This run uses the ASAP7 PDK with modified .lib files. The gates' delay, capacitance and power values were changed, so the results differ from those of the original ASAP7. The other PDK files (.lef, .gds, wire RC) are unchanged.

**src/rtl/ip_hdr_chksum_chk_fold.sv**
```systemverilog
// Ones-complement fold of a wide accumulator to 16 bits with two end-around
// carry add-backs; valid for ACC_W in 17..32.
module ones_comp_fold #(
    parameter int ACC_W = 24
) (
    input  logic [ACC_W-1:0] acc_i,
    output logic [15:0]      sum_o
);
    logic [16:0] s1;
    logic [15:0] s2;

    always_comb begin
        s1    = 17'(acc_i[15:0]) + 17'(acc_i[ACC_W-1:16]);
        s2    = s1[15:0] + 16'(s1[16]);
        sum_o = s2;
    end
endmodule

```
**config.mk**
```make
export PLATFORM = asap7
export DESIGN_NAME = ones_comp_fold
export DESIGN_NICKNAME = d
export VERILOG_FILES = /design/src/rtl/ip_hdr_chksum_chk_fold.sv
export SDC_FILE = /design/constraint.sdc
export NUM_CORES = 1
export LEC_CHECK = 0
export ABC_AREA = 0
export BC_NLDM_LIB_FILES = /design/modified/asap7sc7p5t_AO_RVT_FF_nldm_211120.lib /design/modified/asap7sc7p5t_INVBUF_RVT_FF_nldm_220122.lib /design/modified/asap7sc7p5t_OA_RVT_FF_nldm_211120.lib /design/modified/asap7sc7p5t_SIMPLE_RVT_FF_nldm_211120.lib /design/modified/asap7sc7p5t_SEQ_RVT_FF_nldm_220123.lib
export BUFFER_PORTS_ARGS = -buffer_cell BUFx2_ASAP7_75t_R
export CAP_MARGIN = 40
export CORE_UTILIZATION = 50
export CORNER = BC
export DETAILED_ROUTE_END_ITERATION = 12
export PLACE_DENSITY = 0.82
export SLEW_MARGIN = 25
export SYNTH_ARGS = -nofsm -noshare
export SYNTH_HDL_FRONTEND = slang
export SYNTH_SLANG_ARGS = --single-unit
export TNS_END_PERCENT = 5
```
**constraint.sdc**
```tcl
# times in ps, capacitances in fF
create_clock -name vclk -period 440
set_input_delay 88 -clock vclk [all_inputs]
set_output_delay 88 -clock vclk [all_outputs]
set_load 2 [all_outputs]
```
**asap7_excerpts/config.mk**
```make
# From asap7/config.mk (excerpt)
# The design's config.mk overrides what is set with ?=.
export DONT_USE_CELLS          = *x1p*_ASAP7* *xp*_ASAP7*
export DONT_USE_CELLS          += SDF* ICG*
export IO_PLACER_H             ?= M4
export IO_PLACER_V             ?= M5
export MIN_ROUTING_LAYER       ?= M2
export MIN_CLK_ROUTING_LAYER   ?= M4
export MAX_ROUTING_LAYER       ?= M7
```
**asap7_excerpts/tech.lef**
```lef
# From asap7/lef/asap7_tech_1x_201209.lef (excerpt)
LAYER M2
  TYPE ROUTING ;
  DIRECTION HORIZONTAL ;
  WIDTH 0.018 ;
  PITCH 0.045 0.036 ;
END M2
LAYER M3
  TYPE ROUTING ;
  DIRECTION VERTICAL ;
  PITCH 0.036 ;
  WIDTH 0.018 ;
END M3
LAYER M4
  TYPE ROUTING ;
  DIRECTION HORIZONTAL ;
  PITCH 0.048 ;
  WIDTH 0.024 ;
END M4
LAYER M5
  TYPE ROUTING ;
  DIRECTION VERTICAL ;
  PITCH 0.048 ;
  WIDTH 0.024 ;
END M5
LAYER M6
  TYPE ROUTING ;
  DIRECTION HORIZONTAL ;
  PITCH 0.064 ;
  WIDTH 0.032 ;
END M6
LAYER M7
  TYPE ROUTING ;
  DIRECTION VERTICAL ;
  PITCH 0.064 ;
  WIDTH 0.032 ;
  TYPE ROUTING ;
  DIRECTION VERTICAL ;
END M7
# From asap7/lef/asap7sc7p5t_28_R_1x_220121a.lef (excerpt)
SITE asap7sc7p5t
  CLASS CORE ;
  SIZE 0.054 BY 0.270 ;
END asap7sc7p5t
```
**asap7_excerpts/setRC.tcl**
```tcl
# From asap7/setRC.tcl (excerpt)
# kohm/um and fF/um, for estimates until the routed wires are extracted.
set_layer_rc -layer M2 -resistance 4.62311E-02 -capacitance 1.84542E-01
set_layer_rc -layer M3 -resistance 3.63251E-02 -capacitance 1.53955E-01
set_layer_rc -layer M4 -resistance 2.03083E-02 -capacitance 1.89434E-01
set_layer_rc -layer M5 -resistance 1.93005E-02 -capacitance 1.71593E-01
set_layer_rc -layer M6 -resistance 1.18619E-02 -capacitance 1.76146E-01
set_layer_rc -layer M7 -resistance 1.25311E-02 -capacitance 1.47030E-01
set_wire_rc -signal -resistance 3.23151E-02 -capacitance 1.73323E-01
set_wire_rc -clock -resistance 5.13971E-02 -capacitance 1.44549E-01
```
**asap7_excerpts/modified/cells.lib**
```liberty
/* modified .lib (not the original values) */
/* An excerpt, not the whole library; the values are the modified ones that the flow read. It holds,
   for a selection of cell families, the type with the most total area after synthesis of the first
   run. It also covers part of the worst setup path after layout of the first run. Delay tables are
   given for some arcs of that path, cut to the rows and columns near its slews and loads. Where
   several tables fit an arc's edges, the slowest sets its delay; tables that set no delay on this
   path are left out. Further tables are examples, with their first few index points only. All files
   have the units and conditions of the first. Everything else is left out. */
/* /design/modified/asap7sc7p5t_AO_RVT_FF_nldm_211120.lib (modified) */
library (asap7sc7p5t_AO_RVT_FF_nldm_211120) {
  delay_model : table_lookup;
  capacitive_load_unit (1,ff);
  leakage_power_unit : "1pW";
  time_unit : "1ps";
  voltage_unit : "1V";
  input_threshold_pct_fall : 50;
  input_threshold_pct_rise : 50;
  nom_voltage : 0.77;
  output_threshold_pct_fall : 50;
  output_threshold_pct_rise : 50;
  slew_lower_threshold_pct_fall : 10;
  slew_lower_threshold_pct_rise : 10;
  slew_upper_threshold_pct_fall : 90;
  slew_upper_threshold_pct_rise : 90;
  lu_table_template (delay_template_7x7_x1) {
    variable_1 : input_net_transition;
    variable_2 : total_output_net_capacitance;
  }
  cell (AO21x1_ASAP7_75t_R) {
    area : 0.08748;
    leakage_power () {
      value : 142.706;
    }
    pin (Y) {
      direction : output;
      function : "(A1 * A2) + (B)";
      timing () {
        related_pin : "A1";
        timing_sense : positive_unate;
        timing_type : combinational;
        cell_rise (delay_template_7x7_x1) {
          index_1 ("5, 10, 20");
          index_2 ("0.72, 1.44, 2.88");
          values ( \
            "12.7977, 15.1586, 19.3874", \
            "13.709, 16.0737, 20.2968", \
            "15.2177, 17.6257, 21.8938" \
          );
        }
      }
    }
    pin (A1) {
      direction : input;
      capacitance : 0.545607;
      rise_capacitance : 0.545607;
      fall_capacitance : 0.538205;
    }
    pin (A2) {
      direction : input;
      capacitance : 0.558072;
      rise_capacitance : 0.558072;
      fall_capacitance : 0.557921;
    }
    pin (B) {
      direction : input;
      capacitance : 0.558327;
      rise_capacitance : 0.5516;
      fall_capacitance : 0.558327;
    }
  }
}
/* /design/modified/asap7sc7p5t_INVBUF_RVT_FF_nldm_220122.lib (modified) */
library (asap7sc7p5t_INVBUF_RVT_FF_nldm_211120) {
  lu_table_template (delay_template_7x7_x1) {
    variable_1 : input_net_transition;
    variable_2 : total_output_net_capacitance;
  }
  cell (BUFx12f_ASAP7_75t_R) {
    area : 0.26244;
    leakage_power () {
      value : 876.725;
    }
    pin (Y) {
      direction : output;
      function : "A";
    }
    pin (A) {
      direction : input;
      capacitance : 1.76919;
      rise_capacitance : 1.76919;
      fall_capacitance : 1.7659;
    }
  }
  cell (BUFx2_ASAP7_75t_R) {
    area : 0.0729;
    pin (Y) {
      direction : output;
      function : "A";
      timing () {
        related_pin : "A";
        timing_sense : positive_unate;
        timing_type : combinational;
        cell_rise (delay_template_7x7_x1) {
          index_1 ("10, 20");
          index_2 ("1.44, 2.88, 5.76");
          values ( \
            "18.1125, 21.0192, 26.1897", \
            "21.5557, 24.4443, 29.6017" \
          );
        }
      }
    }
    pin (A) {
      direction : input;
      capacitance : 0.392389;
      rise_capacitance : 0.392389;
      fall_capacitance : 0.39216;
    }
  }
  cell (INVx1_ASAP7_75t_R) {
    area : 0.04374;
    leakage_power () {
      value : 48.272;
    }
    pin (Y) {
      direction : output;
      function : "!A";
      timing () {
        related_pin : "A";
        timing_sense : negative_unate;
        timing_type : combinational;
        cell_fall (delay_template_7x7_x1) {
          index_1 ("10, 20, 40, 80");
          index_2 ("0.72, 1.44, 2.88, 5.76");
          values ( \
            "7.56535, 10.159, 14.5532, 23.0075", \
            "9.52499, 13.0051, 18.3794, 27.199", \
            "11.9693, 16.6614, 23.9287, 34.8799", \
            "14.8558, 21.152, 30.7469, 45.6024" \
          );
        }
      }
    }
    pin (A) {
      direction : input;
      capacitance : 0.55381;
      rise_capacitance : 0.553779;
      fall_capacitance : 0.55381;
    }
  }
}
/* /design/modified/asap7sc7p5t_OA_RVT_FF_nldm_211120.lib (modified) */
library (asap7sc7p5t_OA_RVT_FF_nldm_211120) {
  lu_table_template (delay_template_7x7_x1) {
    variable_1 : input_net_transition;
    variable_2 : total_output_net_capacitance;
  }
  cell (OA21x2_ASAP7_75t_R) {
    area : 0.10206;
    leakage_power () {
      value : 211.923;
    }
    pin (Y) {
      direction : output;
      function : "(A1 * B) + (A2 * B)";
      timing () {
        related_pin : "A1";
        timing_sense : positive_unate;
        timing_type : combinational;
        cell_rise (delay_template_7x7_x1) {
          index_1 ("5, 10, 20");
          index_2 ("1.44, 2.88, 5.76");
          values ( \
            "25.2482, 29.3333, 36.3307", \
            "27.6074, 31.6934, 38.6854", \
            "32.1306, 36.1746, 43.1523" \
          );
        }
      }
    }
    pin (A1) {
      direction : input;
      capacitance : 0.599806;
      rise_capacitance : 0.591816;
      fall_capacitance : 0.599806;
    }
    pin (A2) {
      direction : input;
      capacitance : 0.629035;
      rise_capacitance : 0.629035;
      fall_capacitance : 0.628968;
    }
    pin (B) {
      direction : input;
      capacitance : 0.617231;
      rise_capacitance : 0.617231;
      fall_capacitance : 0.610374;
    }
  }
}
/* /design/modified/asap7sc7p5t_SIMPLE_RVT_FF_nldm_211120.lib (modified) */
library (asap7sc7p5t_SIMPLE_RVT_FF_nldm_250407) {
  lu_table_template (delay_template_7x7) {
    variable_1 : input_net_transition;
    variable_2 : total_output_net_capacitance;
  }
  power_lut_template (power_template_7x7) {
    variable_1 : input_transition_time;
    variable_2 : total_output_net_capacitance;
  }
  cell (AND2x2_ASAP7_75t_R) {
    area : 0.08748;
    cell_leakage_power : 228.474;
    leakage_power () {
      value : 228.474;
    }
    pin (Y) {
      direction : output;
      function : "(A * B)";
      internal_power () {
        related_pin : "B";
        rise_power (power_template_7x7) {
          index_1 ("5, 10");
          index_2 ("1.44, 2.88");
          values ( \
            "0.612122, 0.632563", \
            "0.602867, 0.620734" \
          );
        }
      }
    }
    pin (A) {
      direction : input;
      capacitance : 0.554216;
      rise_capacitance : 0.554216;
      fall_capacitance : 0.543151;
    }
    pin (B) {
      direction : input;
      capacitance : 0.565471;
      rise_capacitance : 0.564616;
      fall_capacitance : 0.565471;
    }
  }
  cell (AND5x2_ASAP7_75t_R) {
    area : 0.2916;
    pin (Y) {
      direction : output;
      function : "(A * B * C * D * E)";
      timing () {
        related_pin : "B";
        timing_sense : positive_unate;
        timing_type : combinational;
        cell_rise (delay_template_7x7) {
          index_1 ("10, 20");
          index_2 ("5.76, 11.52");
          values ( \
            "33.9942, 43.2411", \
            "36.1151, 45.3638" \
          );
        }
      }
    }
    pin (A) {
      direction : input;
      capacitance : 1.0649;
      rise_capacitance : 1.06161;
      fall_capacitance : 1.0649;
    }
    pin (B) {
      direction : input;
      capacitance : 1.01783;
      rise_capacitance : 1.01783;
      fall_capacitance : 0.987438;
    }
    pin (C) {
      direction : input;
      capacitance : 1.04898;
      rise_capacitance : 1.04898;
      fall_capacitance : 1.01833;
    }
    pin (D) {
      direction : input;
      capacitance : 1.01635;
      rise_capacitance : 1.01635;
      fall_capacitance : 0.982205;
    }
    pin (E) {
      direction : input;
      capacitance : 1.00486;
      rise_capacitance : 1.00486;
      fall_capacitance : 0.970682;
    }
  }
  cell (FAx1_ASAP7_75t_R) {
    area : 0.20412;
    pin (CON) {
      direction : output;
      function : "(!A * !B) + (!A * !CI) + (!B * !CI)";
      timing () {
        related_pin : "CI";
        timing_sense : negative_unate;
        timing_type : combinational;
        when : "(!A * B)";
        cell_rise (delay_template_7x7) {
          index_1 ("5, 10");
          index_2 ("0.72, 1.44");
          values ( \
            "21.8292, 28.1183", \
            "24.1383, 30.4682" \
          );
        }
      }
    }
    pin (SN) {
      direction : output;
      function : "(A * B * !CI) + (A * !B * CI) + (!A * B * CI) + (!A * !B * !CI)";
    }
    pin (A) {
      direction : input;
      capacitance : 1.4303;
      rise_capacitance : 1.4303;
      fall_capacitance : 1.42898;
    }
    pin (B) {
      direction : input;
      capacitance : 1.56939;
      rise_capacitance : 1.5671;
      fall_capacitance : 1.56939;
    }
    pin (CI) {
      direction : input;
      capacitance : 1.1559;
      rise_capacitance : 1.15433;
      fall_capacitance : 1.1559;
    }
  }
  cell (MAJx2_ASAP7_75t_R) {
    area : 0.13122;
    cell_leakage_power : 305.805;
    leakage_power () {
      value : 305.805;
    }
    pin (Y) {
      direction : output;
      function : "(A * B) + (A * C) + (B * C)";
      timing () {
        related_pin : "A";
        timing_sense : positive_unate;
        timing_type : combinational;
        when : "(B * !C)";
        cell_fall (delay_template_7x7) {
          index_1 ("20, 40, 80");
          index_2 ("1.44, 2.88");
          values ( \
            "37.6997, 41.7926", \
            "46.0428, 50.2752", \
            "57.6974, 62.0896" \
          );
        }
      }
      internal_power () {
        related_pin : "C";
        rise_power (power_template_7x7) {
          index_1 ("5, 10");
          index_2 ("1.44, 2.88");
          values ( \
            "1.03071, 1.05705", \
            "1.017, 1.04382" \
          );
        }
      }
    }
    pin (A) {
      direction : input;
      capacitance : 0.462062;
      rise_capacitance : 0.462062;
      fall_capacitance : 0.461848;
    }
    pin (B) {
      direction : input;
      capacitance : 0.87549;
      rise_capacitance : 0.867755;
      fall_capacitance : 0.87549;
    }
    pin (C) {
      direction : input;
      capacitance : 0.753942;
      rise_capacitance : 0.752157;
      fall_capacitance : 0.753942;
    }
  }
  cell (NAND2x1_ASAP7_75t_R) {
    area : 0.08748;
    cell_leakage_power : 199.352;
    leakage_power () {
      value : 199.352;
    }
    pin (Y) {
      direction : output;
      function : "(!A) + (!B)";
      timing () {
        related_pin : "A";
        timing_sense : negative_unate;
        timing_type : combinational;
        cell_rise (delay_template_7x7) {
          index_1 ("5, 10, 20");
          index_2 ("0.72, 1.44");
          values ( \
            "8.29779, 10.4402", \
            "10.0516, 12.2068", \
            "13.1549, 15.7193" \
          );
        }
      }
    }
    pin (A) {
      direction : input;
      capacitance : 0.766076;
      rise_capacitance : 0.766076;
      fall_capacitance : 0.74217;
    }
    pin (B) {
      direction : input;
      capacitance : 0.76719;
      rise_capacitance : 0.766047;
      fall_capacitance : 0.76719;
    }
  }
  cell (NOR2x2_ASAP7_75t_R) {
    area : 0.1458;
    cell_leakage_power : 213.774;
    leakage_power () {
      value : 213.774;
    }
    pin (Y) {
      direction : output;
      function : "(!A * !B)";
      timing () {
        related_pin : "A";
        timing_sense : negative_unate;
        timing_type : combinational;
        cell_rise (delay_template_7x7) {
          index_1 ("5, 10, 20");
          index_2 ("1.44, 2.88");
          values ( \
            "11.8837, 15.2387", \
            "13.9748, 17.4466", \
            "16.6751, 20.828" \
          );
        }
      }
    }
    pin (A) {
      direction : input;
      capacitance : 1.70773;
      rise_capacitance : 1.65141;
      fall_capacitance : 1.70773;
    }
    pin (B) {
      direction : input;
      capacitance : 1.80353;
      rise_capacitance : 1.80353;
      fall_capacitance : 1.80011;
    }
  }
  cell (OR2x4_ASAP7_75t_R) {
    area : 0.11664;
    cell_leakage_power : 249.752;
    leakage_power () {
      value : 249.752;
    }
    pin (Y) {
      direction : output;
      function : "(A) + (B)";
      timing () {
        related_pin : "A";
        timing_sense : positive_unate;
        timing_type : combinational;
        cell_rise (delay_template_7x7) {
          index_1 ("5, 10");
          index_2 ("2.88, 5.76");
          values ( \
            "18.8699, 21.5048", \
            "20.4213, 23.0588" \
          );
        }
      }
    }
    pin (A) {
      direction : input;
      capacitance : 0.561556;
      rise_capacitance : 0.549568;
      fall_capacitance : 0.561556;
    }
    pin (B) {
      direction : input;
      capacitance : 0.560485;
      rise_capacitance : 0.560485;
      fall_capacitance : 0.559921;
    }
  }
  cell (XOR2x1_ASAP7_75t_R) {
    area : 0.17496;
    pin (Y) {
      direction : output;
      function : "(A * !B) + (!A * B)";
      timing () {
        related_pin : "B";
        timing_sense : positive_unate;
        timing_type : combinational;
        when : "!A";
        cell_rise (delay_template_7x7) {
          index_1 ("10, 20");
          index_2 ("0.72, 1.44");
          values ( \
            "16.1104, 18.2111", \
            "18.2061, 20.3878" \
          );
        }
      }
    }
    pin (A) {
      direction : input;
      capacitance : 1.53041;
      rise_capacitance : 1.53041;
      fall_capacitance : 1.51893;
    }
    pin (B) {
      direction : input;
      capacitance : 1.52723;
      rise_capacitance : 1.52723;
      fall_capacitance : 1.47197;
    }
  }
  cell (XOR2x2_ASAP7_75t_R) {
    area : 0.16038;
    cell_leakage_power : 425.844;
    leakage_power () {
      value : 425.844;
    }
    pin (Y) {
      direction : output;
      function : "(A * !B) + (!A * B)";
      internal_power () {
        related_pin : "B";
        rise_power (power_template_7x7) {
          index_1 ("5, 10, 20");
          index_2 ("1.44, 2.88, 5.76");
          values ( \
            "1.41772, 1.43252, 1.45695", \
            "1.40429, 1.42209, 1.44142", \
            "1.39669, 1.41339, 1.43504" \
          );
        }
      }
    }
    pin (A) {
      direction : input;
      capacitance : 0.896243;
      rise_capacitance : 0.826847;
      fall_capacitance : 0.896243;
    }
    pin (B) {
      direction : input;
      capacitance : 0.973566;
      rise_capacitance : 0.973566;
      fall_capacitance : 0.96768;
    }
  }
}
```
# results with the modified .lib
### After elaboration in Yosys (flattened, before gate mapping)

Cells that the tools add are included.

* bits in registers: 0
* bits of input ports: 24
* word-level logic and storage cells: 2

* $add $sub $neg: 2

Operators with widths (number)
* adder 16 x 8 -> 17 bit: 1
* adder 16 x 1 -> 16 bit: 1

### Longest topological paths before layout

Gate-level depths: netlist of the first run.

* depth after elaboration: 2
* depth in mapped cells: 8
* gate-level depth less buffers: 8

### Worst setup path before layout of the first run

Ideal clock, no wire load.

* path type: input -> output
* start: input acc_i[16]
* end: output sum_o[6]
* required time: 352.0 ps
* path buffers: 0
* slack: 59.1 ps
* arrival: 292.9 ps
* cell stages on the path: 8
* cells stage by stage: AND2x2 > FAx1 > INVx1 > MAJx2 > MAJx2 > XOR2x2 > AND5x2 > XOR2x1

* word-level cells in the longest chain between the ends: 2

RTL lines
* start, declared: RTL line 6 `input logic [ACC_W-1:0] acc_i,`
* adder 16 x 8 -> 17 bit: RTL line 13 `s1 = 17'(acc_i[15:0]) + 17'(acc_i[ACC_W-1:16]);`
* adder 16 x 1 -> 16 bit: RTL line 14 `s2 = s1[15:0] + 16'(s1[16]);`
* end, declared: RTL line 7 `output logic [15:0] sum_o`

Every way passes these cells.

### Final worst setup path of the first run

Ends and elaborated chain as after synthesis.

### The excerpt's cells in the synthesized netlist of the first run

Instances and area
* XOR2x2: number 13, area of all instances 2.085 µm²
* XOR2x1: number 6, area of all instances 1.050 µm²
* AND2x2: number 8, area of all instances 0.700 µm²
* MAJx2: number 5, area of all instances 0.656 µm²
* AO21x1: number 7, area of all instances 0.612 µm²
* BUFx12f: number 2, area of all instances 0.525 µm²
* NAND2x1: number 4, area of all instances 0.350 µm²
* OA21x2: number 3, area of all instances 0.306 µm²
* AND5x2: number 1, area of all instances 0.292 µm²
* NOR2x2: number 2, area of all instances 0.292 µm²
* INVx1: number 6, area of all instances 0.262 µm²
* FAx1: number 1, area of all instances 0.204 µm²
* OR2x4: number 1, area of all instances 0.117 µm²
* types not in the excerpt (20): number 40, area of all instances 5.380 µm²
* all cells: number 99, area of all instances 12.830 µm²

### Slew, load and delay along the final worst setup path of the first run

Extracted parasitics: loads include the wires, and delays are computed at the effective capacitance, not at the whole load.

* path type: input -> output
* arrival at the input port: 88.0 ps

Arc by arc
* BUFx2: pins A to Y, edges fall to fall, wire delay to the input 0.0 ps, input transition 0.1 ps, load 2.94 fF, cell delay 17.7 ps, arrival at the output 105.7 ps
* AND2x2: pins A to Y, edges fall to fall, wire delay to the input 0.2 ps, input transition 13.5 ps, load 1.27 fF, cell delay 17.7 ps, arrival at the output 123.6 ps
* FAx1: pins CI to CON, edges fall to rise, wire delay to the input 0.1 ps, input transition 7.0 ps, load 0.64 fF, cell delay 22.0 ps, arrival at the output 145.7 ps
* INVx1: pins A to Y, edges rise to fall, wire delay to the input 0.0 ps, input transition 39.0 ps, load 2.23 fF, cell delay 20.3 ps, arrival at the output 166.0 ps
* MAJx2: pins A to Y, edges fall to fall, wire delay to the input 0.2 ps, input transition 26.2 ps, load 0.85 fF, cell delay 38.6 ps, arrival at the output 204.8 ps
* MAJx2: pins C to Y, edges fall to fall, wire delay to the input 0.1 ps, input transition 12.2 ps, load 1.00 fF, cell delay 33.3 ps, arrival at the output 238.2 ps
* XOR2x2: pins B to Y, edges fall to rise, wire delay to the input 0.1 ps, input transition 12.3 ps, load 3.33 fF, cell delay 32.0 ps, arrival at the output 270.2 ps
* AND5x2: pins B to Y, edges rise to rise, wire delay to the input 0.2 ps, input transition 16.0 ps, load 2.30 fF, cell delay 29.7 ps, arrival at the output 300.1 ps
* XOR2x1: pins B to Y, edges rise to rise, wire delay to the input 0.2 ps, input transition 14.7 ps, load 0.50 fF, cell delay 16.4 ps, arrival at the output 316.7 ps
* BUFx2: pins A to Y, edges rise to rise, wire delay to the input 0.0 ps, input transition 11.0 ps, load 2.15 fF, cell delay 19.8 ps, arrival at the output 336.6 ps

* arrival: 336.7 ps
* required time: 352.0 ps
* slack: 15.3 ps

# results with the modified .lib
==> reports/metrics.yaml, run 1 <==
outcome:
  status: "complete, no violations"
global_routing:
  use_m3_pct: 11.5
  grt_max_degree: 10
  grtUsagem2_pct: 11.7
  grt_usage_pct: 5.41
  grt_pass1_wl_um: 377
  grt_pass1_vias: 974
  m4_usage_pct: 1.00
  grt.busiest_layer: "M2"
  grt_overflow: 0
timing:
  max_clock_freq_ghz: 2.35
  fin_setup_tns_ps: 0
  tightest_slew_ps: 53.4
  drv_slew: 0
  period_share_pct: 96.5
  postLayoutSetupSlackWorst_ps: 15.3
  hold_ws_ps: 218
  period_minus_slack_ps: 425
  hold_viol_final: 0
  setup_viol: 0
  relSlewSlack_pct: 83.3
  rsz0062_at_grt: "no"
setup_path:
  required_ps: 352
  cp-start-kind: "input port"
  crit_arrival_ps: 337
  crit_fanout: 4
  worst_setup_path_end_kind: "primary output"
  crit_type: "input port to primary output"
die:
  ios: 40
  std_cell_rows: 18
  design.die.area_um2: 49.9
  start_util_pct: 52.6
  die_y_um: 7.07
  core_area_um2: 24.4
  die_w_um: 7.07
cells_and_area:
  nFlopsAndLatches: 0
  drive_gt1_share_pct: 65.4
  final.clkbuf_count: 0
  final_nets: 163
  final_area_um2: 16.1
  regArea_um2: 0
  antennaDiodeCount: 0
  area_growth_syn_to_layout_pct: 25.2
drt:
  via_count: 954
  ant_nets: 0
  drc_errors: 0
  routed_wl_um: 222
  drtPass1Iterations: 2
  wire_per_inst_um: 1.29
  via_per_inst: 5.55
  drtIter0Drc: 19
synthesis:
  postSynthCellCount: 99
  synthMostInstantiatedCell: "XOR2x2"
  seq_area_frac_synth_pct: 0
  avgSynthCellArea_um2: 0.130
  syn_nets: 124
  synthTopCellsByArea: "XOR2x2, XOR2x1, XNOR2x2"
  synthTopCellsByCount: "XOR2x2, AND2x2, AND3x1, AO21x1"
  synthDistinctLibCells: 33
  syn-cell-area_um2: 12.8
  yosys_warnings: 1
  synth_area_leader_cell: "XOR2x2"
  synth.top_cell.area_share_pct: 16.3
pwr:
  p_total_uw: 81.0
  ir_drop_uv: 1740
  leakage_nw: 25.6
  powerDensity_nw_per_um2: 5040
placement:
  place_hpwl_um: 211
  gp_congestion: 0.458
  dp_worst_setup_slack_ps: 16.1
  placed_area_um2: 16.1
  portBuffers: 40
clock_tree:
  holdBufCountCts: 0
  cts_setup_buffers: 0
  post_cts_resize_count: 0
hold_path:
  hp-class: "input port to primary output"
flow_run:
  drv_cap: 0
## metal layers
layer / up-vias / wire length [µm] / part of all wire, %
M1: 404 / - / -
M2: 484 / 86 / 39
M3: 48 / 104 / 47
M4: 18 / 14 / 6.3
M5: 0 / 17 / 7.7
M6: 0 / 0 / 0
M7: - / 0 / 0
## cell usage in the layout (no fill, tap or decap), types with 2 or more instances in the layout
| cell | n |
|---|---|
| BUFx2 | 40 |
| XOR2x2 | 13 |
| AND2x2 | 8 |
| AO21x1 | 7 |
| AND3x1 | 7 |
| INVx1 | 6 |
| XOR2x1 | 6 |
| XNOR2x2 | 6 |
| MAJx2 | 5 |
| NAND2x1 | 4 |
| OA21x2 | 3 |
| AOI21x1 | 3 |
| NOR2x1 | 3 |
| AO22x1 | 2 |
| AND3x4 | 2 |
| NOR2x2 | 2 |
| AO31x2 | 2 |
| AND4x1 | 2 |
## logic make-up (layout without fill, tap and decap cells)
group / count (synthesis) / after routing / share of synthesized area (%)
compound gates: 23 / 23 / 22.5
fa+ha+maj: 6 / 6 / 6.70
xor+xnor: 26 / 26 / 33.3
simple gates: 34 / 34 / 29.1
buf+inv: 10 / 47 / 8.41
## worst max-delay path: stages
cell and delay (ps):
BUFx2 18, AND2x2 18, FAx1 22, INVx1 20, MAJx2 39, MAJx2 33, XOR2x2 32, AND5x2 30
XOR2x1 16, BUFx2 20
## power by group
part | internal (mW) | switching, mW | total (mW)
combinational | 0.0529 | 0.0281 | 0.0810
clock | 0 | 0 | 0
sequential | 0 | 0 | 0
## final cells by class
type               instances  area (µm²)
well taps                 36        1.05
fillers                  152        8.34
repair buffers            41        3.00
inverters                  6       0.262
multi-input cells         89        11.8
## stage by stage
step                      instances  util, %
after floorplan                  99        -
after global placement          172     65.8
after detailed placement        172     65.8
after CTS                       172     65.8
after global routing            172     65.8
final                           172     65.8
## worst paths after layout
| path | startpoint | to | slack [ps] | cells after the start |
|---|---|---|---|---|
| hold / removal | acc_i[14] | sum_o[14] | 218 | 3 |
| setup / recovery | acc_i[16] | sum_o[6] | 15 | 10 |
Power figures use the tool's default switching activity.
==> run 2: changes to the inputs <==
- clock period: 440 -> 470 ps (I/O delays scaled with it)
# results with the modified .lib
==> reports/metrics.yaml, run 2 (same netlist as run 1, synthesis figures left out) <==
clock_tree:
  post_cts_resize_count: 0  # unchanged
  holdBufCountCts: 0  # unchanged
  cts_setup_buffers: 0  # unchanged
drt:
  drtIter0Drc: 11  # -8
  drtPass1Iterations: 2  # unchanged
  routed_wl_um: 220  # -0.90%
  wl_m2_um: 84  # -2.3%
  drc_errors: 0  # unchanged
  via_count: 985  # +3.2%
  ant_nets: 0  # unchanged
  wl_m3_um: 104  # unchanged
  wl_m4_um: 17  # +21%
  wire_per_inst_um: 1.28  # -0.90%
  via_per_inst: 5.73  # +3.2%
die:
  core_area_um2: 24.4  # unchanged
  die_w_um: 7.07  # unchanged
  start_util_pct: 52.6  # unchanged
  die_y_um: 7.07  # unchanged
  std_cell_rows: 18  # unchanged
  design.die.area_um2: 49.9  # unchanged
  ios: 40  # unchanged
setup_path:
  cp-start-kind: "input port"
  crit_arrival_ps: 341  # +5 ps
  cp_slowest_stage_delay_ps: 38  # about the same
  required_ps: 376  # +24 ps
  critPathSlowestCell: "MAJx2"
  crit_start: "acc_i[16]"
  path_cells: "BUFx2 > AND2x2 > FAx1 > INVx1 > MAJx2 > MAJx2 > XOR2x2 > AND5x2 > XOR2x1 > BUFx2"
  worst_setup_path_end_kind: "primary output"
  crit_type: "input port to primary output"
  crit_fanout: 4  # unchanged
  crit_end: "sum_o[6]"
timing:
  hold_viol_final: 0  # unchanged
  period_minus_slack_ps: 435
  setup_viol: 0  # unchanged
  fin_setup_tns_ps: 0  # unchanged
  rsz0062_at_grt: "no"
  period_share_pct: 92.6
  max_clock_freq_ghz: 2.30
  tightest_slew_ps: 53.7  # +0.274 ps
  drv_slew: 0  # unchanged
  relSlewSlack_pct: 83.2  # -0.086 points
pwr:
  leakage_nw: 25.6  # unchanged
  ir_drop_uv: 1670  # -3.9%
  powerDensity_nw_per_um2: 4720  # -6.5%
  p_total_uw: 75.8  # -6.5%
cells_and_area:
  area_growth_syn_to_layout_pct: 25.2  # unchanged
  nFlopsAndLatches: 0  # unchanged
  final_nets: 163  # unchanged
  fillCellCount: 157  # +3.3%
  drive_gt1_share_pct: 65.4  # unchanged
  final_cell_mix: "BUFx2, XOR2x2, AND2x2, AO21x1, AND3x1"
  antennaDiodeCount: 0  # unchanged
  final.clkbuf_count: 0  # unchanged
  regArea_um2: 0  # unchanged
  final_common_cell: "BUFx2"
flow_run:
  drv_cap: 0  # unchanged
global_routing:
  grt_max_degree: 10  # unchanged
  grt_overflow: 0  # unchanged
  grt_usage_pct: 5.30  # -0.11 points
  grt_pass1_wl_um: 369  # -2.1%
  grt_pass1_vias: 980  # +0.62%
placement:
  place_hpwl_um: 207  # -1.9%
  portBuffers: 40  # unchanged
  gp_congestion: 0.458  # unchanged
outcome:
  status: "complete, no violations"
hold_path:
  hp-class: "input port to primary output"
## run 2: cell counts in the layout (fill, tap and decap cells not counted)
Identical to the previous run, type by type.
## run 2: layer usage
layer / part of all wire, % / vias to the layer above / GRT usage (%)
M7: 0 / - / 0
M6: 0 / 0 / 0
M5: 6.8 / 0 / 1.79
M4: 7.7 / 18 / 1.25
M3: 47 / 52 / 11.4
M2: 38 / 510 / 11.2
M1: - / 405 / -
## run 2: cell type report
class	count	area [µm²]	area share (%)
inverters	6	0.262	1.63
well taps	36	1.05	6.53
multi-input cells	89	11.8	73.1
repair buffers	41	3.00	18.7
## run 2: how the worst min path moves through the flow
| stage | from | endpoint | slack, ps | cells past startpoint |
|---|---|---|---|---|
| 2_1_floorplan | acc_i[14] | sum_o[14] | 196 | 1 |
| 3_3_place_gp | acc_i[14] | sum_o[14] | 229 | 3 |
| 3_5_place_dp | acc_i[14] | sum_o[14] | 230 | 3 |
| 4_1_cts | acc_i[14] | sum_o[14] | 230 | 3 |
| 5_1_grt | acc_i[14] | sum_o[14] | 231 | 3 |
| 6_report | acc_i[14] | sum_o[14] | 230 | 3 |
## run 2: worst max-delay path, delay by kind of cell
| family | cells | cell delay [ps] |
|---|---|---|
| xor gates and xnor gates | 2 | 48 |
| adders and majority gates | 3 | 94 |
| buffers and inverters | 3 | 57 |
| and+or+nand+nor | 2 | 47 |
## run 2: where the power goes
group	total (mW)	switching, mW	leakage (nW)	internal (mW)
clock	0	0	0	0
combinational	0.0758	0.0263	25.6	0.0495
sequential	0	0	0	0
total	0.0758	0.0263	25.6	0.0495
## run 2: metrics by stage
step           hold slack, ps  setup WS, ps  util (%)  instance area, µm²  std cells
3_3_place_gp              229          36.5      65.8                16.1        172
3_5_place_dp              230          34.9      65.8                16.1        172
4_1_cts                   230          33.9      65.8                16.1        172
5_1_grt                   231          26.6      65.8                16.1        172
6_report                  230          34.7      65.8                16.1        172
2_1_floorplan             196          77.1         -                12.8         99
==> run 3: changes to the inputs <==
- CORE_ASPECT_RATIO: default -> 1.4
- SLEW_MARGIN: 25 -> 0
# results with the modified .lib
==> reports/metrics.yaml, run 3 (same netlist as run 1, synthesis figures left out) <==
drt:
  routed_wl_um: 211  # -4.1%
  drtPass1Iterations: 2  # unchanged
  top_layer_used: "M5"
  via_per_inst: 5.34  # -6.8%
  drc_errors: 0  # unchanged
  via_count: 950  # -3.6%
  ant_nets: 0  # unchanged
  drtIter0Drc: 7  # -4
  wl_m4_um: 11  # -35%
  wire_per_inst_um: 1.19  # -7.3%
  wl_m2_um: 74  # -12%
  wl_m3_um: 108  # +3.8%
setup_path:
  crit_type: "input port to primary output"
  cp-start-kind: "input port"
  crit_arrival_ps: 342  # about the same
  worst_setup_path_end_kind: "primary output"
  required_ps: 376  # about the same
  crit_fanout: 4  # unchanged
global_routing:
  grt_pass1_vias: 985  # +0.51%
  grt_pass1_wl_um: 363  # -1.6%
  grt_usage_pct: 5.00  # -0.30 points
  grt_overflow: 0  # unchanged
  grt_max_degree: 10  # unchanged
die:
  design.die.area_um2: 50.2  # +0.58%
  die_w_um: 6.28  # -11%
  ios: 40  # unchanged
  die_y_um: 7.99  # +13%
  core_area_um2: 23.9  # -2.2%
  std_cell_rows: 21  # +3
  start_util_pct: 53.7  # +1.2 points
cells_and_area:
  regArea_um2: 0  # unchanged
  final_nets: 163  # unchanged
  utilization_pct: 68.0  # +2.2 points
  final_cell_mix: "BUFx2, XOR2x2, AND2x2, AO21x1, AND3x1"
  area_growth_syn_to_layout_pct: 26.6
  final.clkbuf_count: 0  # unchanged
  final_common_cell: "BUFx2"
  nFlopsAndLatches: 0  # unchanged
  fillCellCount: 151  # -3.8%
  drive_gt1_share_pct: 65.4  # unchanged
  antennaDiodeCount: 0  # unchanged
timing:
  hold_ws_ps: 230  # +0.0760 ps
  setup_viol: 0  # unchanged
  period_share_pct: 92.7  # +0.093 points
  fin_setup_tns_ps: 0  # unchanged
  drv_slew: 0  # unchanged
  tightest_slew_ps: 51.6  # -2.10 ps
  max_clock_freq_ghz: 2.30  # -0.10%
  period_minus_slack_ps: 436  # +0.438 ps
  rsz0062_at_grt: "no"
  relSlewSlack_pct: 83.9  # +0.65 points
  hold_viol_final: 0  # unchanged
pwr:
  p_total_uw: 75.7  # -0.11%
  ir_drop_uv: 1500  # -10%
  powerDensity_nw_per_um2: 4660  # -1.2%
  leakage_nw: 25.6  # unchanged
clock_tree:
  post_cts_resize_count: 0  # unchanged
  cts_setup_buffers: 0  # unchanged
  holdBufCountCts: 0  # unchanged
hold_path:
  hp-class: "input port to primary output"
placement:
  place_hpwl_um: 202  # -2.2%
  gp_congestion: 0.479  # +4.7%
  portBuffers: 40  # unchanged
flow_run:
  drv_cap: 0  # unchanged
outcome:
  status: "complete, no violations"
[run 3: layout make-up]
cell class	count	area [µm²]	area share, %
Multi-Input combinational cell	89	11.8	72.4
Tap cell	42	1.22	7.54
Timing Repair Buffer	41	3.00	18.5
Inverter	6	0.262	1.62
[run 3: worst max-delay path: stages]
cell,delay [ps]
BUFx2,18
AND2x2,18
FAx1,22
INVx1,20
MAJx2,38
MAJx2,33
XOR2x2,32
AND5x2,30
XOR2x1,16
BUFx2,20
[run 3: worst paths after layout]
path / startpoint / to / slack (ps) / cells after the start
min: acc_i[14] / sum_o[14] / 230 / 3
max: acc_i[16] / sum_o[6] / 34 / 10
[run 3: power by group]
group	internal, mW	switching (mW)	total (mW)
clock network	0	0	0
logic	0.0495	0.0262	0.0757
registers	0	0	0
[run 3: layer usage]
layer	up-vias	GRT usage, %
M7	-	0
M6	0	0
M5	0	1.95
M4	20	1.13
M3	42	10.9
M2	481	10.1
M1	407	-
[run 3: per-stage QoR]
stage               cells  instance area (µm²)  setup WS, ps
floorplan              99                 12.8          77.1
global placement      178                 16.2          36.2
detailed placement    178                 16.2          34.1
CTS                   178                 16.2          33.7
global route          178                 16.2          28.6
finish                178                 16.2          34.3
